$ cat src/rtl/alu_a_fwd_unit.sv
//==============================================================================
// Module   : alu_a_fwd_unit
// Purpose  : ALU operand-A forwarding and load-use hazard detection for the
//            16-bit five-stage core. Optional WB-slot forwarding: ALU_A_WB_FWD_EN.
// Revision : 1.0 - initial release
//==============================================================================
`default_nettype none

module alu_a_fwd_unit #(
  parameter int DATA_W = 16,
  parameter int REG_W  = 4
) (
  input  logic              clk,
  input  logic              rst,
  input  logic [REG_W-1:0]  id_src_a,
  input  logic              id_src_a_vld,
  input  logic [REG_W-1:0]  id_dst,
  input  logic              id_dst_we,
  input  logic              id_is_load,
  input  logic              pipe_stall,
  input  logic              ex_flush,
  input  logic [DATA_W-1:0] mem_alu_data,
  input  logic [DATA_W-1:0] wb_data,
  output logic              ALU_A_FOWD_en,
  output logic [DATA_W-1:0] data_FOWD,
  output logic              load_use_stall
);

`ifdef ALU_A_WB_FWD_EN
  localparam logic c_WB_FWD = 1'b1;
`else
  localparam logic c_WB_FWD = 1'b0;
`endif

  // EX slot
  logic             r_ex_vld;
  logic [REG_W-1:0] r_ex_dst;
  logic             r_ex_we;
  logic             r_ex_ld;
  logic [REG_W-1:0] r_ex_src_a;
  logic             r_ex_src_a_vld;
  // MEM slot
  logic             r_mem_vld;
  logic [REG_W-1:0] r_mem_dst;
  logic             r_mem_we;
  logic             r_mem_ld;
  // WB slot (its load flag is never consulted, so it is not kept)
  logic             r_wb_vld;
  logic [REG_W-1:0] r_wb_dst;
  logic             r_wb_we;

  logic w_ex_lu;
  logic w_mem_lu;
  logic w_mem_hit;
  logic w_wb_hit;
  logic w_bubble;

  always_ff @(posedge clk or negedge rst) begin
    if (!rst) begin
      r_ex_vld       <= 1'b0;
      r_ex_dst       <= '0;
      r_ex_we        <= 1'b0;
      r_ex_ld        <= 1'b0;
      r_ex_src_a     <= '0;
      r_ex_src_a_vld <= 1'b0;
      r_mem_vld      <= 1'b0;
      r_mem_dst      <= '0;
      r_mem_we       <= 1'b0;
      r_mem_ld       <= 1'b0;
      r_wb_vld       <= 1'b0;
      r_wb_dst       <= '0;
      r_wb_we        <= 1'b0;
    end else if (!pipe_stall) begin
      r_wb_vld  <= r_mem_vld;
      r_wb_dst  <= r_mem_dst;
      r_wb_we   <= r_mem_we;
      r_mem_vld <= r_ex_vld;
      r_mem_dst <= r_ex_dst;
      r_mem_we  <= r_ex_we;
      r_mem_ld  <= r_ex_ld;
      if (w_bubble) begin
        r_ex_vld       <= 1'b0;
        r_ex_dst       <= '0;
        r_ex_we        <= 1'b0;
        r_ex_ld        <= 1'b0;
        r_ex_src_a     <= '0;
        r_ex_src_a_vld <= 1'b0;
      end else begin
        r_ex_vld       <= 1'b1;
        r_ex_dst       <= id_dst;
        r_ex_we        <= id_dst_we;
        r_ex_ld        <= id_is_load;
        r_ex_src_a     <= id_src_a;
        r_ex_src_a_vld <= id_src_a_vld;
      end
    end
  end

  // Without WB forwarding a load still in MEM is too early for the consumer,
  // so the stall is stretched by one more cycle.
  assign w_ex_lu  = id_src_a_vld & r_ex_vld & r_ex_we & r_ex_ld &
                    (r_ex_dst == id_src_a);
  assign w_mem_lu = ~c_WB_FWD & id_src_a_vld & r_mem_vld & r_mem_we & r_mem_ld &
                    (r_mem_dst == id_src_a);
  assign load_use_stall = w_ex_lu | w_mem_lu;
  assign w_bubble       = load_use_stall | ex_flush;

  // A load sitting in MEM has no data yet, so it is never a MEM hit.
  assign w_mem_hit = r_ex_src_a_vld & r_mem_vld & r_mem_we & ~r_mem_ld &
                     (r_mem_dst == r_ex_src_a);
  assign w_wb_hit  = c_WB_FWD & r_ex_src_a_vld & r_wb_vld & r_wb_we &
                     (r_wb_dst == r_ex_src_a);

  always_comb begin
    ALU_A_FOWD_en = 1'b0;
    data_FOWD     = '0;
    if (w_mem_hit) begin
      ALU_A_FOWD_en = 1'b1;
      data_FOWD     = mem_alu_data;
    end else if (w_wb_hit) begin
      ALU_A_FOWD_en = 1'b1;
      data_FOWD     = wb_data;
    end
  end

endmodule

`default_nettype wire

$ cat config.mk
export PLATFORM = asap7
export DESIGN_NAME = alu_a_fwd_unit
export DESIGN_NICKNAME = d
export VERILOG_FILES = /design/src/rtl/alu_a_fwd_unit.sv
export SDC_FILE = /design/constraint.sdc
export NUM_CORES = 1
export LEC_CHECK = 0
export BUFFER_PORTS_ARGS = -buffer_cell BUFx2_ASAP7_75t_R
export CAP_MARGIN = 20
export CELL_PAD_IN_SITES_DETAIL_PLACEMENT = 0
export CELL_PAD_IN_SITES_GLOBAL_PLACEMENT = 1
export CORE_ASPECT_RATIO = 0.75
export CORE_MARGIN = 1.2
export CORE_UTILIZATION = 32
export CORNER = WC
export DETAILED_ROUTE_END_ITERATION = 10
export GPL_TIMING_DRIVEN = 1
export PLACE_DENSITY = 0.84
export SYNTH_ARGS = -nofsm -noshare
export SYNTH_HDL_FRONTEND = slang
export SYNTH_SLANG_ARGS = --single-unit
$ cat constraint.sdc
# times in ps, capacitances in fF
create_clock -name clk -period 386 [get_ports clk]
set_clock_uncertainty 10 [all_clocks]
set_input_delay 19.3 -clock clk [delete_from_list [all_inputs] [get_ports clk]]
set_output_delay 19.3 -clock clk [all_outputs]
set_load 10 [all_outputs]
==> results.py <==
metrics = {
    "clock_tree": {
        "clock_path_buffers": 2,
        "h-tree-depth": 1,
        "clock_latency_ps": 69,
        "cts_tree": "built",
        "path_clk_slew_ps": 52,
        "numCtsBuffers": 3,
        "cts-root-buf": "BUFx2",
        "cts.sinks": 19,
    },
    "timing": {
        "drv_slew": 0,
        "setup_viol_count_final": 30,
        "fmax_mhz": 2160,
        "tns_ps": -1626,
        "layout_min_cycle_time_ps": 463,
        "hold_viol": 0,
        "relSlewSlack_pct": 59.3,
        "worst_slack_ps": -76.8,
        "min_period_over_period_pct": 120,
        "worst_pin_slew_ps": 130,
        "rsz0062_at_grt": "true",
    },
    "setup_path": {
        "path_class": "reg -> out",
        "crit_arrival_ps": 434,
        "cp-start-kind": "flip-flop",
        "required_ps": 357,
        "critPathMaxFanout": 9,
        "end_kind": "primary output",
    },
    "placed_design": {
        "pre_cts_ws_ps": -14.2,
        "io_buffers": 48,
        "globalplace.congestion": 0.530,
        "place_inst": 216,
        "place_area_um2": 21.8,
        "dp_hpwl_um": 276,
    },
    "route": {
        "viasPerCell": 5.27,
        "ant_nets": 0,
        "wl_m3_um": 181,
        "wl_um": 397,
        "drtIter0Drc": 18,
        "m2_length_um": 154,
        "wire_per_inst_um": 1.58,
        "drc_errors": 0,
        "dr_wl_m4_um": 39,
        "vias": 1323,
        "drt-pass1-iter-count": 3,
    },
    "die": {
        "dieArea_um2": 91.3,
        "rows": 22,
        "io_pins": 65,
        "initial_core_util_pct": 33.7,
        "core-area_um2": 48.4,
        "die_w_um": 10.6,
        "fp.dieH_um": 8.58,
    },
    "finish": {
        "layout-drive-gt1-share_pct": 62.8,
        "antenna_cells": 0,
        "finalNetCount": 255,
        "instances_no_fill": 251,
        "postLayoutCellArea_um2": 27.1,
        "area_growth_pct": 66.5,
        "nFillCells": 247,
    },
    "synth": {
        "synth_top_cell_by_area": "DFFASRHQNx1",
        "synthDominantCellAreaShare_pct": 44.2,
        "synth_compound_area_share_pct": 14.0,
        "synthXorXnorAreaFrac_pct": 11.8,
        "netlist_top_cells_area": "DFFASRHQNx1, XNOR2x2, AND2x2",
        "ys_ff_latch": 19,
        "synthSimpleGateAreaFrac_pct": 17.2,
        "yosys.area_share.adder_pct": 0,
        "ys_seq_area_share_pct": 44.2,
        "ys_types": 17,
        "syn_area_um2": 16.3,
        "synth.avg_cell_area_um2": 0.143,
        "synth_cells": 114,
        "synth_comb_area_leader": "simple AND/OR/NAND/NOR gates",
        "ys.warnings.count": 1,
    },
    "global_routing": {
        "grt_pass1_wl_um": 642,
        "grt_pass1_vias": 1382,
        "grt_usage_pct": 5.46,
        "grt_max_degree": 21,
        "grt_overflow": 0,
    },
    "hold_path": {
        "hp-class": "in -> reg",
    },
    "run": {
        "maxCapViolCount": 0,
    },
    "outcome": {
        "status": "complete, but fails checks",
        "violations": "negative setup slack",
    },
    "pwr": {
        "p_per_area_mw_per_mm2": 3500,
        "power_leakage_nw": 446,
        "ir_drop_v": 0.00155,
    },
}
cell usage in the layout, fill, tap and decap left out:
cell and n:
BUFx2 66, DFFASRHQNx1 19, TIEHIx1 19, BUFx6f 14, INVx1 13, XNOR2x2 12
AO32x1 11, BUFx12f 10, AND2x4 9, AND2x2 7, NAND2x1 7, OA21x2 7
OR3x1 2, OR5x1 2, NOR2x1 2, BUFx3 2, OA22x2 1, INVx2 1
AND4x1 1, AND4x2 1, AO22x1 1
kinds of logic (layout without fill, tap and decap cells):
| kind of cell | Yosys count | after routing |
|---|---|---|
| buffers and inverters | 31 | 106 |
| and+or+nand+nor | 31 | 31 |
| DFF | 19 | 19 |
| AOI/OAI and AO/OA | 20 | 20 |
| xor gates and xnor gates | 12 | 12 |
| other | 1 | 19 |
critical path, cell delays in order (launching register included):
cell         delay (ps)
DFFASRHQNx1         105
XNOR2x2              51
AND4x1               43
AND4x2               59
BUFx6f               36
AND2x2               34
BUFx6f               34
worst paths after layout:
path / depth (start not counted) / from / endpoint / slack, ps
setup / recovery: 6 / r_mem_dst[2]$_DFFE_PN0N_ / data_FOWD[0] / -77
hold / removal: 3 / id_src_a[0] / r_ex_src_a[0]$_DFFE_PN0N_ / 2
setup reg to reg: 8 / r_mem_dst[2]$_DFFE_PN0N_ / r_ex_src_a[0]$_DFFE_PN0N_ / -33
hold reg to reg: 2 / r_ex_src_a_vld$_DFFE_PN0N_ / r_ex_src_a_vld$_DFFE_PN0N_ / 93
max in group asynchronous: 4 / rst / r_ex_dst[3]$_DFFE_PN0N_ / 310
min in group asynchronous: 4 / rst / r_mem_dst[0]$_DFFE_PN0N_ / 16
registers in the layout, summed over array words and instances (netlist names):
| signal | flops |
|---|---|
| r_mem_we | 1 |
| r_ex_src_a_vld | 1 |
| r_mem_ld | 1 |
| r_ex_src_a | 4 |
| r_mem_dst | 4 |
| r_ex_vld | 1 |
| r_ex_we | 1 |
| r_mem_vld | 1 |
| r_ex_ld | 1 |
| r_ex_dst | 4 |
per-layer routing:
layer  track usage [%]  share of wire, %
M2                11.9                39
M3                10.7                46
M4                2.24               9.8
M5                1.84               5.5
M6                   0                 0
M7                   0                 0
synth_stat cells (all sizes together):
| cell | instances |
|---|---|
| AO22 | 1 |
| TIEHI | 1 |
| DFFASRHQN | 19 |
| AND4 | 2 |
| AO32 | 11 |
| OR5 | 2 |
| OA21 | 7 |
| NOR2 | 2 |
| OA22 | 1 |
| OR3 | 2 |
| NAND2 | 7 |
| BUF | 17 |
| XNOR2 | 12 |
| INV | 14 |
| AND2 | 16 |
layout make-up:
| type | instances | area [um^2] | share of cell area, % |
|---|---|---|---|
| clock buffer | 4 | 0.292 | 1.07 |
| inverter | 14 | 0.627 | 2.31 |
| multi-input combinational | 63 | 7.54 | 27.8 |
| sequential | 19 | 7.20 | 26.5 |
| tap | 44 | 1.28 | 4.73 |
| tie | 19 | 0.831 | 3.06 |
| timing repair buffer | 88 | 9.36 | 34.5 |
repair_timing:
| action | in CTS | in global routing |
|---|---|---|
| gates cloned | 1 | 0 |
| pin swaps | 9 | 4 |
| resized for setup | 72 | 1 |
| endpoints found under the hold margin | 30 | 0 |
| endpoints found under the setup margin | 25 | 30 |
| hold buffers | 25 | 0 |
| setup buffers | 4 | 1 |
where the power goes:
| group | internal (mW) | total [mW] | switching (mW) | leakage [nW] |
|---|---|---|---|---|
| Combinational | 0.0184 | 0.0305 | 0.0117 | 400 |
| Sequential | 0.0388 | 0.0419 | 0.00307 | 42.7 |
| Clock | 0.00822 | 0.0225 | 0.0143 | 3.77 |
metrics by stage:
| step | hold WS (ps) | util, % | total power, mW |
|---|---|---|---|
| after floorplan | -18.9 | - | 0.0626 |
| after global placement | 36.5 | 45.0 | 0.0680 |
| after detailed placement | 36.7 | 45.0 | 0.0682 |
| after CTS | 1.92 | 55.8 | 0.0945 |
| after global routing | 0.543 | 56.0 | 0.0985 |
| final | 1.75 | 56.0 | 0.0949 |
(Power assumes the default switching activity.)
